===== config.mk =====
export PLATFORM = asap7
export DESIGN_NAME = vend_sequencer
export DESIGN_NICKNAME = d
export VERILOG_FILES = /design/src/rtl/vend_sequencer.sv
export SDC_FILE = /design/constraint.sdc
export NUM_CORES = 1
export LEC_CHECK = 0
export BUFFER_PORTS_ARGS = -buffer_cell BUFx4_ASAP7_75t_R
export CAP_MARGIN = 20
export CORE_MARGIN = 1
export CORE_UTILIZATION = 45
export CORNER = BC
export CTS_CLUSTER_DIAMETER = 50
export CTS_CLUSTER_SIZE = 30
export DETAILED_ROUTE_END_ITERATION = 16
export PLACE_DENSITY = 0.78
export RECOVER_POWER = 50
export SYNTH_ARGS = -nofsm -noshare
export SYNTH_HDL_FRONTEND = slang
export SYNTH_SLANG_ARGS = --single-unit

===== constraint.sdc =====
# times in ps, capacitances in fF
create_clock -name clk -period 730 [get_ports clk]
set_input_delay 73 -clock clk [delete_from_list [all_inputs] [get_ports clk]]
set_output_delay 73 -clock clk [all_outputs]
set_load 0.5 [all_outputs]

===== src/rtl/vend_sequencer.sv =====
// vend_sequencer: vending machine transaction controller.
// Owns the credit register and steps each purchase through coin entry,
// keypad selection, price/stock check, dispense and change handshakes.
// Ports:
//   clk, reset_n                 clock, asynchronous active-low reset
//   coin_valid, coin_code[4:0]   one-hot coin pulse (5/10/20/50/100)
//   key_valid, key_code[3:0]     keypad pulse (0-9 digit, 10 cancel, 11 enter)
//   price_of_all[79:0]           byte k-1 = price of product k (0 = unconfigured)
//   stock_empty[9:0]             bit k-1 = product k out of stock
//   dispense_req/id, dispense_ack   dispense handshake
//   change_req/amount, change_ack   change payout handshake
//   credit[7:0], busy            current balance, busy in CHECK/DISPENSE/CHANGE
//   err_*                        single-cycle error pulses
module vend_sequencer #(
    parameter int unsigned NUM_PRODUCTS = 10,  // at most 10
    parameter int unsigned SEL_TIMEOUT  = 1000
) (
    input  logic        clk,
    input  logic        reset_n,
    input  logic        coin_valid,
    input  logic [4:0]  coin_code,
    input  logic        key_valid,
    input  logic [3:0]  key_code,
    input  logic [79:0] price_of_all,
    input  logic [9:0]  stock_empty,
    output logic        dispense_req,
    output logic [3:0]  dispense_id,
    input  logic        dispense_ack,
    output logic        change_req,
    output logic [7:0]  change_amount,
    input  logic        change_ack,
    output logic [7:0]  credit,
    output logic        busy,
    output logic        err_invalid_coin,
    output logic        err_coin_reject,
    output logic        err_bad_select,
    output logic        err_out_of_stock,
    output logic        err_insufficient
);

    localparam int unsigned TW = (SEL_TIMEOUT > 1) ? $clog2(SEL_TIMEOUT) : 1;
    localparam logic [TW-1:0] TMO_LOAD = TW'(SEL_TIMEOUT - 1);

    typedef enum logic [2:0] {IDLE, SELECT, CHECK, DISPENSE, CHANGE} state_t;

    state_t        state, state_nx;
    logic [7:0]    sel, sel_nx;
    logic          two_digits, two_digits_nx;
    logic          ovf, ovf_nx;
    logic [TW-1:0] tmo, tmo_nx;

    logic       dispense_req_nx, change_req_nx, busy_nx;
    logic [3:0] dispense_id_nx;
    logic [7:0] change_amount_nx, credit_nx;
    logic       err_invalid_coin_nx, err_coin_reject_nx, err_bad_select_nx;
    logic       err_out_of_stock_nx, err_insufficient_nx;

    logic [7:0] coin_val;
    logic       coin_ok;
    logic [8:0] coin_sum;
    logic [7:0] sel_price;
    logic       sel_stock_empty;
    logic       key_digit, key_cancel, key_enter;

    always_comb begin
        coin_ok  = 1'b1;
        coin_val = '0;
        case (coin_code)
            5'b00001: coin_val = 8'd5;
            5'b00010: coin_val = 8'd10;
            5'b00100: coin_val = 8'd20;
            5'b01000: coin_val = 8'd50;
            5'b10000: coin_val = 8'd100;
            default:  coin_ok  = 1'b0;
        endcase
        coin_sum = {1'b0, credit} + {1'b0, coin_val};
    end

    // Out-of-range selections read as price 0, so they fail the price test too.
    always_comb begin
        sel_price       = '0;
        sel_stock_empty = 1'b0;
        for (int unsigned k = 1; k <= NUM_PRODUCTS; k++) begin
            if (sel == 8'(k)) begin
                sel_price       = price_of_all[8*(k-1) +: 8];
                sel_stock_empty = stock_empty[k-1];
            end
        end
    end

    assign key_digit  = key_valid && (key_code <= 4'd9);
    assign key_cancel = key_valid && (key_code == 4'd10);
    assign key_enter  = key_valid && (key_code == 4'd11);

    always_comb begin
        state_nx            = state;
        sel_nx              = sel;
        two_digits_nx       = two_digits;
        ovf_nx              = ovf;
        tmo_nx              = tmo;
        credit_nx           = credit;
        dispense_id_nx      = dispense_id;
        change_amount_nx    = change_amount;
        err_invalid_coin_nx = 1'b0;
        err_coin_reject_nx  = 1'b0;
        err_bad_select_nx   = 1'b0;
        err_out_of_stock_nx = 1'b0;
        err_insufficient_nx = 1'b0;

        if (coin_valid) begin
            if (state == IDLE || state == SELECT) begin
                if (!coin_ok)
                    err_invalid_coin_nx = 1'b1;
                else if (coin_sum[8])
                    err_coin_reject_nx = 1'b1;
                else
                    credit_nx = coin_sum[7:0];
            end else begin
                err_coin_reject_nx = 1'b1;
            end
        end

        // Cancel decisions use the post-coin credit so a same-cycle coin is refunded.
        case (state)
            IDLE: begin
                if (key_digit) begin
                    sel_nx        = {4'b0, key_code};
                    two_digits_nx = 1'b0;
                    ovf_nx        = 1'b0;
                    tmo_nx        = TMO_LOAD;
                    state_nx      = SELECT;
                end else if (key_enter) begin
                    err_bad_select_nx = 1'b1;
                end else if (key_cancel && credit_nx != 8'd0) begin
                    state_nx = CHANGE;
                end
            end
            SELECT: begin
                if (key_digit) begin
                    tmo_nx = TMO_LOAD;
                    if (!two_digits) begin
                        sel_nx        = sel * 8'd10 + {4'b0, key_code};
                        two_digits_nx = 1'b1;
                    end else begin
                        ovf_nx = 1'b1;
                    end
                end else if (key_cancel) begin
                    state_nx = (credit_nx != 8'd0) ? CHANGE : IDLE;
                end else if (key_enter) begin
                    if (ovf || sel == 8'd0 || sel > 8'(NUM_PRODUCTS) || sel_price == 8'd0) begin
                        err_bad_select_nx = 1'b1;
                        state_nx          = IDLE;
                    end else begin
                        state_nx = CHECK;
                    end
                end else if (tmo == '0) begin
                    state_nx = IDLE;
                end else begin
                    tmo_nx = tmo - TW'(1);
                end
            end
            CHECK: begin
                if (sel_stock_empty) begin
                    err_out_of_stock_nx = 1'b1;
                    state_nx            = IDLE;
                end else if (credit < sel_price) begin
                    err_insufficient_nx = 1'b1;
                    state_nx            = IDLE;
                end else begin
                    credit_nx      = credit - sel_price;
                    dispense_id_nx = sel[3:0];
                    state_nx       = DISPENSE;
                end
            end
            DISPENSE: begin
                if (dispense_ack)
                    state_nx = (credit != 8'd0) ? CHANGE : IDLE;
            end
            CHANGE: begin
                if (change_ack) begin
                    credit_nx = '0;
                    state_nx  = IDLE;
                end
            end
            default: state_nx = IDLE;
        endcase

        // Level outputs are registered from the next state.
        dispense_req_nx = (state_nx == DISPENSE);
        change_req_nx   = (state_nx == CHANGE);
        busy_nx         = (state_nx == CHECK) || (state_nx == DISPENSE) || (state_nx == CHANGE);
        if (state_nx == CHANGE)
            change_amount_nx = credit_nx;
    end

    always_ff @(posedge clk or negedge reset_n) begin
        if (!reset_n) begin
            state            <= IDLE;
            sel              <= '0;
            two_digits       <= 1'b0;
            ovf              <= 1'b0;
            tmo              <= '0;
            credit           <= '0;
            dispense_req     <= 1'b0;
            dispense_id      <= '0;
            change_req       <= 1'b0;
            change_amount    <= '0;
            busy             <= 1'b0;
            err_invalid_coin <= 1'b0;
            err_coin_reject  <= 1'b0;
            err_bad_select   <= 1'b0;
            err_out_of_stock <= 1'b0;
            err_insufficient <= 1'b0;
        end else begin
            state            <= state_nx;
            sel              <= sel_nx;
            two_digits       <= two_digits_nx;
            ovf              <= ovf_nx;
            tmo              <= tmo_nx;
            credit           <= credit_nx;
            dispense_req     <= dispense_req_nx;
            dispense_id      <= dispense_id_nx;
            change_req       <= change_req_nx;
            change_amount    <= change_amount_nx;
            busy             <= busy_nx;
            err_invalid_coin <= err_invalid_coin_nx;
            err_coin_reject  <= err_coin_reject_nx;
            err_bad_select   <= err_bad_select_nx;
            err_out_of_stock <= err_out_of_stock_nx;
            err_insufficient <= err_insufficient_nx;
        end
    end

endmodule


===== asap7_excerpts/config.mk =====
# From asap7/config.mk (excerpt)
# A value set with ?= is a default, which the design's own settings replace.
export DONT_USE_CELLS          = *x1p*_ASAP7* *xp*_ASAP7*
export DONT_USE_CELLS          += SDF* ICG*
export IO_PLACER_H             ?= M4
export IO_PLACER_V             ?= M5
export PLACE_DENSITY ?= 0.60
export MIN_ROUTING_LAYER       ?= M2
export MIN_CLK_ROUTING_LAYER   ?= M4
export MAX_ROUTING_LAYER       ?= M7

===== asap7_excerpts/tech.lef =====
# From asap7/lef/asap7_tech_1x_201209.lef (excerpt)
LAYER M1
  TYPE ROUTING ;
  DIRECTION VERTICAL ;
  PITCH 0.036 ;
  WIDTH 0.018 ;
END M1
LAYER M2
  TYPE ROUTING ;
  DIRECTION HORIZONTAL ;
  WIDTH 0.018 ;
  PITCH 0.045 0.036 ;
END M2
LAYER M3
  TYPE ROUTING ;
  DIRECTION VERTICAL ;
  PITCH 0.036 ;
  WIDTH 0.018 ;
END M3
LAYER M4
  TYPE ROUTING ;
  DIRECTION HORIZONTAL ;
  PITCH 0.048 ;
  WIDTH 0.024 ;
END M4
LAYER M5
  TYPE ROUTING ;
  DIRECTION VERTICAL ;
  PITCH 0.048 ;
  WIDTH 0.024 ;
END M5
LAYER M6
  TYPE ROUTING ;
  DIRECTION HORIZONTAL ;
  PITCH 0.064 ;
  WIDTH 0.032 ;
END M6
LAYER M7
  TYPE ROUTING ;
  DIRECTION VERTICAL ;
  PITCH 0.064 ;
  WIDTH 0.032 ;
  TYPE ROUTING ;
  DIRECTION VERTICAL ;
END M7
# From asap7/lef/asap7sc7p5t_28_R_1x_220121a.lef (excerpt)
SITE asap7sc7p5t
  CLASS CORE ;
  SIZE 0.054 BY 0.270 ;
END asap7sc7p5t

===== asap7_excerpts/setRC.tcl =====
# From asap7/setRC.tcl (excerpt)
# Resistance in kohm and capacitance in fF, per um of wire. Final timing uses extracted values instead.
set_layer_rc -layer M2 -resistance 4.62311E-02 -capacitance 1.84542E-01
set_layer_rc -layer M3 -resistance 3.63251E-02 -capacitance 1.53955E-01
set_layer_rc -layer M4 -resistance 2.03083E-02 -capacitance 1.89434E-01
set_layer_rc -layer M5 -resistance 1.93005E-02 -capacitance 1.71593E-01
set_layer_rc -layer M6 -resistance 1.18619E-02 -capacitance 1.76146E-01
set_layer_rc -layer M7 -resistance 1.25311E-02 -capacitance 1.47030E-01
set_wire_rc -signal -resistance 3.23151E-02 -capacitance 1.73323E-01
set_wire_rc -clock -resistance 5.13971E-02 -capacitance 1.44549E-01

===== asap7_excerpts/cells.lib =====
/* An excerpt, not the whole library; the values are those that the flow read. Cells: for some kinds
   of gate, the type with the most total area after synthesis of the first run. It also covers part
   of the worst setup path after synthesis of the first run. Delay tables are given for some arcs of
   that path, cut to the rows and columns near its slews and loads. Of an arc's conditions, only
   those that set its delay on the path are kept. Further tables are examples, with their first few
   index points only. Units and nominal conditions, the same in each file, are given once.
   Everything else is left out. */
/* asap7/lib/NLDM/asap7sc7p5t_AO_RVT_FF_nldm_211120.lib.gz */
library (asap7sc7p5t_AO_RVT_FF_nldm_211120) {
  delay_model : table_lookup;
  capacitive_load_unit (1,ff);
  leakage_power_unit : "1pW";
  time_unit : "1ps";
  voltage_unit : "1V";
  nom_temperature : 0;
  nom_voltage : 0.77;
  operating_conditions (PVT_0P77V_0C) {
    process : 1;
    temperature : 0;
    voltage : 0.77;
  }
  lu_table_template (delay_template_7x7_x1) {
    variable_1 : input_net_transition;
    variable_2 : total_output_net_capacitance;
  }
  cell (AO21x1_ASAP7_75t_R) {
    area : 0.08748;
    leakage_power () {
      value : 82.0151;
    }
    pin (Y) {
      direction : output;
      function : "(A1 * A2) + (B)";
    }
    pin (A1) {
      direction : input;
      capacitance : 0.620008;
    }
    pin (A2) {
      direction : input;
      capacitance : 0.634173;
    }
    pin (B) {
      direction : input;
      capacitance : 0.634463;
    }
  }
  cell (AO32x1_ASAP7_75t_R) {
    area : 0.11664;
    pin (Y) {
      direction : output;
      function : "(A1 * A2 * A3) + (B1 * B2)";
      timing () {
        related_pin : "A2";
        timing_sense : positive_unate;
        timing_type : combinational;
        when : "(A1 * A3 * B1 * !B2)";
        cell_fall (delay_template_7x7_x1) {
          index_1 ("10, 20");
          index_2 ("0.72, 1.44");
          values ( \
            "21.3967, 23.839", \
            "23.6934, 26.1286" \
          );
        }
      }
    }
    pin (A1) {
      direction : input;
      capacitance : 0.555933;
    }
    pin (A2) {
      direction : input;
      capacitance : 0.469737;
    }
    pin (A3) {
      direction : input;
      capacitance : 0.517448;
    }
    pin (B1) {
      direction : input;
      capacitance : 0.485909;
    }
    pin (B2) {
      direction : input;
      capacitance : 0.443089;
    }
  }
}
/* asap7/lib/NLDM/asap7sc7p5t_INVBUF_RVT_FF_nldm_220122.lib.gz */
library (asap7sc7p5t_INVBUF_RVT_FF_nldm_211120) {
  lu_table_template (delay_template_7x7_x1) {
    variable_1 : input_net_transition;
    variable_2 : total_output_net_capacitance;
  }
  cell (BUFx6f_ASAP7_75t_R) {
    area : 0.1458;
    pin (Y) {
      direction : output;
      function : "A";
      timing () {
        related_pin : "A";
        timing_sense : positive_unate;
        timing_type : combinational;
        cell_fall (delay_template_7x7_x1) {
          index_1 ("10, 20, 40");
          index_2 ("5.76, 11.52");
          values ( \
            "14.9841, 17.745", \
            "18.0847, 20.795", \
            "22.59, 25.426" \
          );
        }
      }
    }
    pin (A) {
      direction : input;
      capacitance : 1.33316;
    }
  }
}
/* asap7/lib/NLDM/asap7sc7p5t_OA_RVT_FF_nldm_211120.lib.gz */
library (asap7sc7p5t_OA_RVT_FF_nldm_211120) {
  lu_table_template (delay_template_7x7_x1) {
    variable_1 : input_net_transition;
    variable_2 : total_output_net_capacitance;
  }
  cell (OA21x2_ASAP7_75t_R) {
    area : 0.10206;
    pin (Y) {
      direction : output;
      function : "(A1 * B) + (A2 * B)";
      timing () {
        related_pin : "B";
        timing_sense : positive_unate;
        timing_type : combinational;
        when : "(A1 * !A2)";
        cell_rise (delay_template_7x7_x1) {
          index_1 ("10, 20");
          index_2 ("1.44, 2.88");
          values ( \
            "17.1387, 19.688", \
            "18.9316, 21.4773" \
          );
        }
      }
    }
    pin (A1) {
      direction : input;
      capacitance : 0.618357;
    }
    pin (A2) {
      direction : input;
      capacitance : 0.64849;
    }
    pin (B) {
      direction : input;
      capacitance : 0.636321;
    }
  }
}
/* asap7/lib/NLDM/asap7sc7p5t_SIMPLE_RVT_FF_nldm_211120.lib.gz */
library (asap7sc7p5t_SIMPLE_RVT_FF_nldm_250407) {
  lu_table_template (delay_template_7x7) {
    variable_1 : input_net_transition;
    variable_2 : total_output_net_capacitance;
  }
  cell (AND2x2_ASAP7_75t_R) {
    area : 0.08748;
    cell_leakage_power : 91.3895;
    leakage_power () {
      value : 91.3895;
    }
    pin (Y) {
      direction : output;
      function : "(A * B)";
    }
    pin (A) {
      direction : input;
      capacitance : 0.565527;
    }
    pin (B) {
      direction : input;
      capacitance : 0.577011;
    }
  }
  cell (AND4x1_ASAP7_75t_R) {
    area : 0.10206;
    pin (Y) {
      direction : output;
      function : "(A * B * C * D)";
      timing () {
        related_pin : "B";
        timing_sense : positive_unate;
        timing_type : combinational;
        cell_fall (delay_template_7x7) {
          index_1 ("5, 10, 20");
          index_2 ("0.72, 1.44, 2.88");
          values ( \
            "10.9878, 12.9142, 16.4161", \
            "12.6618, 14.5908, 18.1059", \
            "15.3836, 17.3641, 20.9153" \
          );
        }
      }
    }
    pin (A) {
      direction : input;
      capacitance : 0.65759;
    }
    pin (B) {
      direction : input;
      capacitance : 0.613859;
    }
    pin (C) {
      direction : input;
      capacitance : 0.612111;
    }
    pin (D) {
      direction : input;
      capacitance : 0.630056;
    }
  }
  cell (FAx1_ASAP7_75t_R) {
    area : 0.20412;
    pin (CON) {
      direction : output;
      function : "(!A * !B) + (!A * !CI) + (!B * !CI)";
      timing () {
        related_pin : "CI";
        timing_sense : negative_unate;
        timing_type : combinational;
        when : "(!A * B)";
        cell_rise (delay_template_7x7) {
          index_1 ("5, 10, 20");
          index_2 ("0.72, 1.44, 2.88, 5.76");
          values ( \
            "13.4748, 17.357, 24.9282, 39.8634", \
            "14.9002, 18.8075, 26.4331, 41.4159", \
            "17.9819, 21.8717, 29.5052, 44.5427" \
          );
        }
      }
    }
    pin (SN) {
      direction : output;
      function : "(A * B * !CI) + (A * !B * CI) + (!A * B * CI) + (!A * !B * !CI)";
    }
    pin (A) {
      direction : input;
      capacitance : 2.04328;
    }
    pin (B) {
      direction : input;
      capacitance : 2.24198;
    }
    pin (CI) {
      direction : input;
      capacitance : 1.65129;
    }
  }
  cell (NAND2x1_ASAP7_75t_R) {
    area : 0.08748;
    pin (Y) {
      direction : output;
      function : "(!A) + (!B)";
      timing () {
        related_pin : "B";
        timing_sense : negative_unate;
        timing_type : combinational;
        cell_rise (delay_template_7x7) {
          index_1 ("5, 10, 20");
          index_2 ("0.72, 1.44");
          values ( \
            "6.22961, 8.31209", \
            "7.80387, 9.91639", \
            "10.0462, 12.84" \
          );
        }
      }
    }
    pin (A) {
      direction : input;
      capacitance : 1.07898;
    }
    pin (B) {
      direction : input;
      capacitance : 1.08055;
    }
  }
  cell (OR2x2_ASAP7_75t_R) {
    area : 0.08748;
    pin (Y) {
      direction : output;
      function : "(A) + (B)";
      timing () {
        related_pin : "B";
        timing_sense : positive_unate;
        timing_type : combinational;
        cell_fall (delay_template_7x7) {
          index_1 ("10, 20, 40");
          index_2 ("1.44, 2.88, 5.76");
          values ( \
            "17.7157, 20.1673, 24.2669", \
            "20.7449, 23.1828, 27.2918", \
            "25.3558, 27.8826, 32.067" \
          );
        }
      }
    }
    pin (A) {
      direction : input;
      capacitance : 0.574119;
    }
    pin (B) {
      direction : input;
      capacitance : 0.572042;
    }
  }
  cell (XNOR2x2_ASAP7_75t_R) {
    area : 0.16038;
    cell_leakage_power : 154.365;
    leakage_power () {
      value : 154.365;
    }
    pin (Y) {
      direction : output;
      function : "(A * B) + (!A * !B)";
    }
    pin (A) {
      direction : input;
      capacitance : 1.08224;
    }
    pin (B) {
      direction : input;
      capacitance : 1.01434;
    }
  }
}
/* asap7/lib/NLDM/asap7sc7p5t_SEQ_RVT_FF_nldm_220123.lib */
library (asap7sc7p5t_SEQ_RVT_FF_nldm_220123) {
  power_lut_template (passive_power_template_7x1) {
    variable_1 : input_transition_time;
  }
  cell (DFFASRHQNx1_ASAP7_75t_R) {
    area : 0.37908;
    leakage_power () {
      value : 190.671;
    }
    pin (QN) {
      direction : output;
      function : "IQN";
    }
    pin (CLK) {
      direction : input;
      capacitance : 0.503152;
      internal_power () {
        when : "(!D * !RESETN * !SETN * !QN)";
        rise_power (passive_power_template_7x1) {
          index_1 ("5, 10");
          values ( \
            "0.3345, 0.32966" \
          );
        }
      }
    }
    pin (D) {
      direction : input;
      capacitance : 0.623429;
    }
    pin (RESETN) {
      direction : input;
      capacitance : 0.802909;
    }
    pin (SETN) {
      direction : input;
      capacitance : 1.16446;
    }
    ff (IQN,IQNN) {
      clear : "!SETN";
      clocked_on : "CLK";
      next_state : "!D";
      preset : "!RESETN";
    }
  }
}

# Cells and area after synthesis of the first run, for the excerpt's cell types
# synth_cells_by_type
cell	count	area_um2
DFFASRHQNx1	50	18.954
AO21x1	65	5.686
AND2x2	52	4.549
XNOR2x2	22	3.528
NAND2x1	29	2.537
OA21x2	24	2.449
FAx1	10	2.041
AND4x1	15	1.531
AO32x1	9	1.050
BUFx6f	7	1.021
OR2x2	11	0.962
types not in the excerpt (40)	282	26.477
total	576	70.786

# Cell delays on the worst setup path before layout of the first run
# OpenSTA, ideal clock, no wires.
# synth_launch
path_type	input to register
port_arrival_ps	73.0
# synth_path_arcs
cell	pins	edges	input_slew_ps	output_load_fF	arc_delay_ps
BUFx2	A->Y	fall->fall	0.0	6.16	18.3
OR3x1	C->Y	fall->fall	18.2	1.92	26.0
OR3x1	C->Y	fall->fall	14.4	2.99	28.5
OR2x2	B->Y	fall->fall	19.5	1.65	20.9
FAx1	CI->CON	fall->rise	9.0	0.68	14.4
INVx1	A->Y	rise->fall	28.8	1.65	12.1
FAx1	CI->CON	fall->rise	14.8	3.41	30.7
INVx1	A->Y	rise->fall	56.2	0.61	9.6
OR4x1	C->Y	fall->fall	13.2	0.60	26.0
AND4x1	B->Y	fall->fall	9.3	0.62	12.2
OA21x2	A1->Y	fall->fall	6.0	0.69	15.9
BUFx3	A->Y	fall->fall	6.3	6.67	17.7
OAI21x1	A1->Y	fall->rise	14.2	8.53	30.5
OR2x2	B->Y	rise->rise	55.9	1.52	23.8
AOI221x1	A1->Y	rise->fall	9.6	0.47	12.6
AO32x1	A2->Y	fall->fall	17.6	1.09	24.4
BUFx4f	A->Y	fall->fall	10.5	7.55	18.0
BUFx6f	A->Y	fall->fall	12.7	7.75	16.8
NAND2x1	B->Y	fall->rise	10.1	0.64	7.6
OA21x2	B->Y	rise->rise	12.5	0.62	16.1
# synth_path_end
arrival_time_ps	455.2
t_required_ps	715.4
path_slack_ps	260.1

==> reports/summary.log, run 1 <==
qor: global_route.use_m3 0.2093
qor: clock_network.cts_root_buffer BUFx4
qor: clock_network.cts.clk_slew.worst_paths 23 ps
qor: critical_path.crit_path_start_kind register
qor: synth.ys_seq_area_frac 0.2678
qor: drt.dr_total_vias 5,884
qor: critical_path.crit_arrival 547 ps
qor: drt.wl_per_cell 2.091 um
qor: critical_path.critPathRequiredTime 763 ps
qor: sta.timing.max_slew.rel_slack 0.4573
qor: synth.post-synth-top-area-fraction 0.2678
qor: power.power.density 9219 nW/um2
qor: synth.post_synth_inst_count 576
qor: clock_network.cts_inserted_buffers 5
qor: placed_design.area_of_placed_instances 86.20 um2
qor: critical_path.worst_setup_path_endpoint change_amount[6]
qor: global_route.grt.m2_usage 0.2202
qor: power.vdd_drop_max 2.898 mV
qor: clock_network.clock_path_buffers 2
qor: critical_path.critical_path.endpoint_type register
qor: drt.dr.first_iter.drc_count 147
qor: layout.layout-drive-gt1-share 0.3992
qor: drt.first_pass_iters 4
qor: layout.insertedDiodeCount 0
qor: critical_path.critical_path_peak_fanout 39
qor: run_status.run_status complete, no violations
qor: sta.finalClockSkew 3.270 ps
qor: clock_network.h-tree-depth 2
qor: sta.report.final.hold_viol_count 0
qor: global_route.busiest_layer M2
qor: synth.dominantRegCellSynth DFFASRHQNx1
qor: sta.worst_pin_slew 173.7 ps
qor: clock_network.clkLatencyLatePin 45 ps
qor: drt.detail_route.drc_violations 0
qor: floorplanning.fp.dieArea 211.5 um2
qor: global_route.groute.usage.overall 0.1007
qor: sta.tmin_final 514.3 ps
qor: synth.async_set_or_reset_register_ratio_after_synthesis 1.000
qor: placed_design.place_congestion 0.5720
qor: global_route.grt_util_m4 0.03399
qor: critical_path.worst_setup_path_startpoint sel[0]
qor: critical_path.r2r-end change_amount[6]
qor: placed_design.hpwlAfterDp 1.411 mm
qor: synth.ys_top_cells_by_area DFFASRHQNx1, AO21x1, AND2x2
qor: drt.postRouteAntennaNets 0
qor: layout.area_growth_syn_to_layout 23.21%
qor: global_route.via_count_of_the_first_global_routing_pass 5,745
qor: hold_path.min-delay-path-class in2reg
qor: synth.syn_area 70.79 um2
qor: clock_network.clkSinkCount 50
qor: synth.ys_seq_elements 50
qor: job.drv_cap 0
qor: power.power 0.0008041 W
qor: power.leakagePower 54.25 nW
qor: sta.hold_ws 41.63 ps
qor: sta.fin_setup_tns 0 ps
qor: critical_path.setup.reg_to_reg.worst_slack 216 ps
qor: synth.synthAdderAreaFrac 0.03996
qor: synth.main_combinational_cell_family_by_area_after_synthesis compound AO/OA/AOI/OAI gates
qor: sta.min_period_over_period 0.7045
qor: global_route.global_route.overflow_total 0
qor: layout.finish.net_count 848
qor: synth.ys.warnings.count 1
qor: floorplanning.initial_utilization 0.4569
qor: synth.synth_cell_type_count 51
qor: global_route.global_route_wire_length_before_repair 2.771 mm
qor: critical_path.source_of_the_worst_register_to_register_timing_path sel[0]
qor: drt.viasPerCell 7.123
qor: critical_path.critPathKind reg2reg
qor: synth.synth_simple_gate_area_frac 0.2546
qor: global_route.grt_max_degree 51
qor: floorplanning.num_io_pins 133
qor: placed_design.buffers_on_ports 132
qor: synth.synthesized_area_fraction_occupied_by_ao_oa_aoi_and_oai_cells 0.2861
qor: floorplanning.placement_rows 46
qor: layout.final_area 87.22 um2
qor: clock_network.cts.hold.buffers_added 0
qor: clock_network.postCtsSetupBuffers 0
qor: synth.synth_xor_area_frac 0.05911
qor: sta.max_clock_freq 1.944 GHz
qor: sta.rsz0062_at_grt false
qor: clock_network.post_cts_resized 0
qor: synth.yosysTopAreaCell DFFASRHQNx1
qor: floorplanning.core_outline_area 154.9 um2
qor: floorplanning.dieHeight 14.54 um
qor: clock_network.tritoncts done
qor: critical_path.worst-r2r-cell-count 16
qor: floorplanning.die_w 14.54 um
qor: synth.syn_area_per_cell 0.1229 um2
qor: drt.wl 1.727 mm
qor: sta.setup-violations-final 0
qor: sta.finalMaxSlewViolations 0
## cell type report
class / count / area (um2)
Fill cell: 837 / 67.71
Multi-Input combinational cell: 414 / 45.29
Sequential cell: 50 / 18.95
Timing Repair Buffer: 134 / 13.59
Inverter: 78 / 3.441
Tap cell: 92 / 2.683
Tie cell: 50 / 2.187
Clock buffer: 6 / 0.6853
Clock inverter: 2 / 0.3937
## state kept, by name, indices dropped and copies added (netlist names), 2 cells and up
| signal | flops |
|---|---|
| state | 2 |
| tmo | 10 |
| sel | 8 |
| change_amount | 8 |
| dispense_id | 4 |
| credit | 8 |
## synthesized netlist by cell type (all sizes together), types with 3 or more instances
cell type	number
XOR2	3
AO22	4
AND2	53
AO32	9
OR2	13
INV	78
OA211	8
BUF	33
AO21	65
AND3	45
DFFASRHQN	50
NAND2	30
NOR2	9
OR3	17
AOI21	24
XNOR2	23
OA21	24
AND4	19
FA	10
OAI22	6
MAJ	6
OR4	4
AOI221	5
AO221	7
AOI22	4
OAI21	8
AOI211	5
## cell usage in the layout (no fill, tap or decap), drive strengths merged, types with 3 or more instances in the layout
| cell type | n |
|---|---|
| AND4 | 19 |
| AOI221 | 5 |
| MAJ | 6 |
| AO221 | 7 |
| AND3 | 45 |
| INV | 79 |
| XNOR2 | 23 |
| XOR2 | 3 |
| OAI22 | 6 |
| AOI211 | 5 |
| FA | 10 |
| AOI21 | 24 |
| OAI21 | 8 |
| NAND2 | 30 |
| AOI22 | 4 |
| OA211 | 8 |
| AO22 | 4 |
| DFFASRHQN | 50 |
| TIEHI | 50 |
| AO32 | 9 |
| OR2 | 13 |
| AO21 | 65 |
| OA21 | 24 |
| NOR2 | 9 |
| AND2 | 53 |
| OR3 | 17 |
| OR4 | 4 |
| BUF | 140 |
## cell families after synthesis
group / count (synthesis)
xor+xnor: 26
simple gates: 196
fa+ha+maj: 16
other cells: 1
buf+inv: 111
flops: 50
compound gates: 176
## per-layer routing
layer | part of all wire | wire [um]
M7 | 0 | 0
M6 | 0 | 0
M5 | 0.039 | 68
M4 | 0.12 | 203
M3 | 0.50 | 865
M2 | 0.34 | 590
## stage by stage
stage               cells  setup slack, ps  utilization
finish                826            215.7       0.5630
global route          826            198.8       0.5630
CTS                   826            222.4       0.5633
detailed placement    818            221.1       0.5564
global placement      818            228.7       0.5564
floorplan             625            260.1            -
## critical path: stages (launching register included)
cell and delay (ps):
DFFASRHQNx1 42, BUFx3 37, INVx1 84, AND4x2 47, AND3x1 21, NOR2x1 8, OA21x2 14, AOI211x1 17
OR2x2 22, FAx1 13, INVx1 16, MAJx2 21, MAJx2 20, AO221x1 43, AND3x2 42, AO221x2 26
OA21x2 16
## worst min-delay path by stage
stage	start	endpoint	slack, ps	cells past startpoint
2_1_floorplan	tmo[6]	tmo[6]	40	1
3_3_place_gp	tmo[6]	tmo[6]	41	1
3_5_place_dp	tmo[2]	tmo[2]	42	1
4_1_cts	reset_n	err_invalid_coin	41	1
5_1_grt	coin_valid	err_invalid_coin	40	2
6_report	coin_valid	err_invalid_coin	42	2
## where the power goes
| group | switching (W) | total, W | internal, W |
|---|---|---|---|
| logic | 0.000266 | 0.000565 | 0.000299 |
| registers | 0.0000448 | 0.000178 | 0.000133 |
| clock network | 0.0000362 | 0.0000611 | 0.0000248 |
| total | 0.000347 | 0.000804 | 0.000457 |
No activity file was read; power rests on OpenSTA's default activity.
==> run 2: changes to the inputs <==
Settings changed: PLACE_DENSITY 0.78 to 0.8.
Clock period 730 ps to 440 ps, I/O delays scaled along.
==> run 2 against run 1 <==
  * Clock skew grew 0.61 ps
  * Critical path type unchanged
  * Worst setup slack got worse by 200 ps
  * Total power increased by 70%
  * Critical endpoint unchanged
  * Register-to-register slack got worse by 200 ps
  * Sequential power up 62%
  * First-iteration DRC count shrank 2.7%
  * Non-clock buffer count is 13 higher
  * Core utilization is 0.81 points higher
  * Routed wire length stayed put
  * Largest power group unchanged
  * Die area unchanged
  * Critical path depth fell by 1
  * Combinational power is 72% higher
==> reports/summary.log, run 2 (same netlist as run 1, synthesis figures left out) <==
qor: critical_path.source_of_the_worst_register_to_register_timing_path sel[6]
qor: critical_path.critical_path_peak_fanout 11
qor: floorplanning.die_w 14.54 um
qor: layout.finish.net_count 861
qor: run_status.run_status complete, no violations
qor: sta.max_clock_freq 2.343 GHz
qor: layout.layout-drive-gt1-share 0.4096
qor: power.clkPwrFrac 0.080
qor: drt.wl 1.727 mm
qor: placed_design.pre_cts_slack -2.408 ps
qor: drt.viasPerCell 7.151
qor: power.cell_internal_power 0.0007898 W
qor: drt.dr.first_iter.drc_count 143
qor: clock_network.cts.clk_slew.worst_paths 23 ps
qor: drt.postRouteAntennaNets 0
qor: hold_path.hold_path.startpoint coin_valid
qor: clock_network.cts_inserted_buffers 5
qor: sta.rsz0062_at_grt false
qor: placed_design.buffers_on_ports 132
qor: layout.max_flop_register tmo
qor: critical_path.crit_path_start_kind register
qor: layout.largest_register_ffs 10
qor: power.comb_power_share 0.710
qor: critical_path.setup.reg_to_reg.worst_slack 13 ps
qor: drt.dr_total_vias 6,000
qor: critical_path.critPathKind reg2reg
qor: power.vdd_drop_max 3.263 mV
qor: placed_design.place_congestion 0.5718
qor: global_route.global_route_wire_length_before_repair 2.751 mm
qor: power.power.switching_fraction 0.4232
qor: power.power 0.001369 W
qor: layout.final_core_utilization 0.5711
qor: sta.report.final.hold_viol_count 0
qor: critical_path.critPathRequiredTime 470 ps
qor: sta.finalMaxSlewViolations 0
qor: clock_network.clock_path_buffers 2
qor: sta.setup-violations-final 0
qor: critical_path.worst_setup_path_startpoint sel[6]
qor: sta.tmin_final 426.9 ps
qor: floorplanning.dieHeight 14.54 um
qor: floorplanning.num_io_pins 133
qor: sta.setup_slack 13.12 ps
qor: floorplanning.core_outline_area 154.9 um2
qor: sta.timing.max_slew.rel_slack 0.4538
qor: layout.final_cell_mix BUFx4, INVx1, AO21x1
qor: clock_network.clkSinkCount 50
qor: floorplanning.initial_utilization 0.4569
qor: drt.wl_per_cell 2.058 um
qor: clock_network.postCtsSetupBuffers 0
qor: drt.first_pass_iters 4
qor: hold_path.min-delay-path-class in2reg
qor: global_route.global_route.overflow_total 0
qor: clock_network.clkLatencyLatePin 44 ps
qor: power.leakagePower 55.80 nW
qor: floorplanning.placement_rows 46
qor: layout.mostFrequentLayoutCell BUFx4
qor: floorplanning.fp.dieArea 211.5 um2
qor: power.power.density 15,480 nW/um2
qor: layout.insertedDiodeCount 0
qor: sta.worst_pin_slew 174.8 ps
qor: clock_network.cts_root_buffer BUFx4
qor: clock_network.cts.hold.buffers_added 0
qor: placed_design.hpwlAfterDp 1.430 mm
qor: global_route.via_count_of_the_first_global_routing_pass 5,808
qor: job.drv_cap 0
qor: placed_design.area_of_placed_instances 87.51 um2
qor: global_route.grt_max_degree 51
qor: clock_network.post_cts_resized 0
qor: sta.min_period_over_period 0.9702
qor: power.switching_power 0.0005794 W
qor: layout.final_area 88.47 um2
qor: clock_network.h-tree-depth 2
qor: clock_network.tritoncts done
qor: drt.detail_route.drc_violations 0
qor: critical_path.crit_arrival 457 ps
qor: layout.area_growth_syn_to_layout 24.98%
qor: critical_path.critical_path.endpoint_type register
qor: sta.finalClockSkew 3.884 ps
qor: sta.fin_setup_tns 0 ps
qor: layout.fillerInstances 830
qor: power.p_seq_frac 0.210
qor: global_route.groute.usage.overall 0.09974
==> run 2: cell types whose count changed in the layout (fill, tap and decap cells not counted) <==
| cell | before | now |
|---|---|---|
| BUFx3 | 2 | 11 |
| INVx4 | 0 | 1 |
| BUFx4 | 135 | 136 |
| CKINVDCx5p33 | 1 | 0 |
| INVx3 | 1 | 0 |
| BUFx12 | 0 | 1 |
| BUFx6f | 0 | 3 |
==> run 2: stage by stage <==
stage | cells | hold slack, ps
floorplan | 625 | 27.10
global placement | 831 | 41.52
detailed placement | 831 | 42.56
CTS | 839 | 13.13
global route | 839 | 13.06
finish | 839 | 13.75
==> run 2: layer usage <==
metal | wire, um | vias up | GRT usage
M1 | - | 2271 | -
M2 | 546 | 3214 | 0.2053
M3 | 895 | 441 | 0.2174
M4 | 219 | 74 | 0.03399
M5 | 65 | 0 | 0.02486
M6 | 0 | 0 | 0
M7 | 0 | - | 0
==> run 2: cell type report <==
| type | instances | area, um2 | share of cell area |
|---|---|---|---|
| multi-input cells | 414 | 45.29 | 0.5119 |
| clock buffers | 7 | 0.9185 | 0.01038 |
| repair buffers | 147 | 14.92 | 0.1686 |
| tie cells | 50 | 2.187 | 0.02472 |
| well taps | 92 | 2.683 | 0.03032 |
| clock inverters | 1 | 0.08748 | 0.0009888 |
| inverters | 78 | 3.441 | 0.03889 |
| flip-flops and latches | 50 | 18.95 | 0.2142 |
==> run 2: worst max-delay path: stages (launching register included) <==
cell and delay, ps:
DFFASRHQNx1 54, AND4x2 38, AND4x2 34, AND3x1 21, NOR2x1 8, OA21x2 14
AOI211x1 18, OR2x2 22, FAx1 14, INVx1 16, MAJx2 21, MAJx2 20
AO221x1 44, AND3x2 43, AO221x2 27, OA21x2 16
==> run 2: final timing paths <==
kind | endpoint | depth (start not counted)
max in group asynchronous | tmo[0] | 1
worst max register to register | change_amount[6] | 15
min in group asynchronous | credit[5] | 1
worst max-delay path | change_amount[6] | 15
worst min-delay path | err_invalid_coin | 2
worst min register to register | tmo[6] | 1
==> run 2: power groups by stage <==
stage                     registers, W  logic (W)  clock network, W
after floorplan               0.000274   0.000834                 0
after detailed placement      0.000291   0.000970                 0
after global routing          0.000291    0.00101          0.000116
final                         0.000288   0.000972          0.000110
after CTS                     0.000287   0.000972          0.000111
after global placement        0.000291   0.000955                 0
==> run 3: changes to the inputs <==
Settings changed: BUFFER_PORTS_ARGS -buffer_cell BUFx4_ASAP7_75t_R to -buffer_cell BUFx2_ASAP7_75t_R.
==> run 3 against run 2 <==
  * Die area is the same
  * Routed wire length shrank 5.2%
  * Largest power group unchanged
  * Critical path type unchanged
  * Via count shrank 2.0%
==> reports/summary.log, run 3 (same netlist as run 1, synthesis figures left out) <==
qor: floorplanning.dieHeight 14.54 um
qor: critical_path.critPathKind reg2reg
qor: critical_path.cp_num_buf_inv 2
qor: layout.max_flop_register tmo
qor: power.power.density 15,700 nW/um2
qor: global_route.grt_max_degree 51
qor: clock_network.cts_inserted_buffers 5
qor: critical_path.critical_path.slowest_cell DFFASRHQNx1
qor: sta.hold_ws 9.344 ps
qor: floorplanning.fp.dieArea 211.5 um2
qor: placed_design.buffers_on_ports 132
qor: critical_path.cp_slowest_stage_delay 55 ps
qor: placed_design.hpwlAfterDp 1.349 mm
qor: clock_network.clkLatencyLatePin 45 ps
qor: floorplanning.core_outline_area 154.9 um2
qor: placed_design.numPlacedInstances 836
qor: clock_network.post_cts_resized 0
qor: sta.min_period_over_period 0.9529
qor: drt.dr.first_iter.drc_count 143
qor: sta.worst_pin_slew 176.7 ps
qor: critical_path.path_cells AND4x2 > AND4x2 > AO222x2 > OA21x2 > AOI211x1 > OR2x2 > FAx1 > INVx1 > FAx1 > INVx1 > AOI22x1 > OA21x2 > XOR2x2 > AND4x1 > AO211x2 > OA21x2
qor: sta.fin_setup_tns 0 ps
qor: drt.first_pass_iters 4
qor: placed_design.place_congestion 0.5674
qor: floorplanning.num_io_pins 133
qor: sta.timing.max_slew.rel_slack 0.4478
qor: floorplanning.die_w 14.54 um
qor: critical_path.critical_path_peak_fanout 8
qor: power.vdd_drop_max 4.139 mV
qor: critical_path.critPathRequiredTime 472 ps
qor: layout.finish.net_count 866
qor: layout.final_core_utilization 0.5489
qor: drt.wl 1.637 mm
qor: clock_network.h-tree-depth 2
qor: sta.max_clock_freq 2.385 GHz
qor: floorplanning.placement_rows 46
qor: layout.insertedDiodeCount 0
qor: sta.setup-violations-final 0
qor: clock_network.cts_root_buffer BUFx4
qor: layout.final-instance-count-excl-fill 844
qor: drt.postRouteAntennaNets 0
qor: global_route.via_count_of_the_first_global_routing_pass 5,535
qor: sta.rsz0062_at_grt false
qor: drt.wl_per_cell 1.940 um
qor: critical_path.critical_path.endpoint_type register
qor: layout.largest_register_ffs 10
qor: clock_network.postCtsSetupBuffers 0
qor: critical_path.path_common_cell OA21x2
qor: sta.tmin_final 419.3 ps
qor: floorplanning.initial_utilization 0.4569
qor: run_status.run_status complete, no violations
qor: layout.fillerInstances 897
qor: layout.final_cell_mix BUFx2, INVx1, AO21x1
qor: drt.dr_total_vias 5,883
qor: drt.detail_route.drc_violations 0
qor: sta.finalMaxSlewViolations 0
qor: layout.area_growth_syn_to_layout 20.14%
qor: job.drv_cap 0
qor: clock_network.cts.hold.buffers_added 0
qor: sta.report.final.hold_viol_count 0
qor: power.leakagePower 51.58 nW
qor: global_route.global_route_wire_length_before_repair 2.608 mm
qor: critical_path.crit_path_start_kind register
qor: global_route.groute.usage.overall 0.09470
qor: clock_network.cts.clk_slew.worst_paths 22 ps
qor: clock_network.clock_path_buffers 2
qor: hold_path.min-delay-path-class in2reg
qor: layout.layout-drive-gt1-share 0.4136
qor: sta.finalClockSkew 3.406 ps
qor: clock_network.tritoncts done
qor: critical_path.setup.reg_to_reg.worst_slack 21 ps
qor: global_route.global_route.overflow_total 0
qor: layout.mostFrequentLayoutCell BUFx2
qor: drt.viasPerCell 6.970
qor: critical_path.cpLargestDelayFamily simple AND/OR/NAND/NOR gates
qor: critical_path.crit_arrival 452 ps
qor: clock_network.clkSinkCount 50
-- run 3: cell types whose count changed in the layout (fill, tap and decap cells not counted), sizes merged --
cell	delta
BUF	+5
-- run 3: cell type report --
class	count	area, um2	share of cell area
inverters	78	3.441	0.04046
clock buffers	7	0.9185	0.01080
repair buffers	152	11.49	0.1351
multi-input cells	414	45.29	0.5325
flip-flops and latches	50	18.95	0.2229
clock inverters	1	0.08748	0.001029
tie cells	50	2.187	0.02572
well taps	92	2.683	0.03154
-- run 3: metrics by stage --
stage               total power, W  worst slack, ps  area (um2)
floorplan                 0.001107           0.9614       72.97
CTS                       0.001338            19.94       85.05
global route              0.001385            4.422       85.05
finish                    0.001335            20.71       85.05
global placement          0.001223            14.66       84.04
detailed placement        0.001230            10.81       84.04
-- run 3: worst paths after layout --
check,start,endpoint,cells after the start
setup / recovery,sel[6],change_amount[5],16
hold / removal,coin_valid,err_invalid_coin,2
setup reg to reg,sel[6],change_amount[5],16
hold reg to reg,tmo[8],tmo[8],1
max in group asynchronous,reset_n,tmo[4],1
min in group asynchronous,reset_n,err_invalid_coin,1
-- run 3: metal layers --
layer,part of all wire,wire length (um),vias to the layer above,GRT usage
M7,0,0,-,0
M6,0,0,0,0
M5,0.046,76,0,0.02897
M4,0.12,190,78,0.03061
M3,0.49,807,386,0.1943
M2,0.34,563,3137,0.2064
M1,-,-,2282,-
-- run 3: power by group --
part           total, W  internal [W]  switching [W]
Combinational  0.000938      0.000487       0.000451
Clock          0.000111     0.0000544      0.0000567
Sequential     0.000286      0.000221      0.0000646
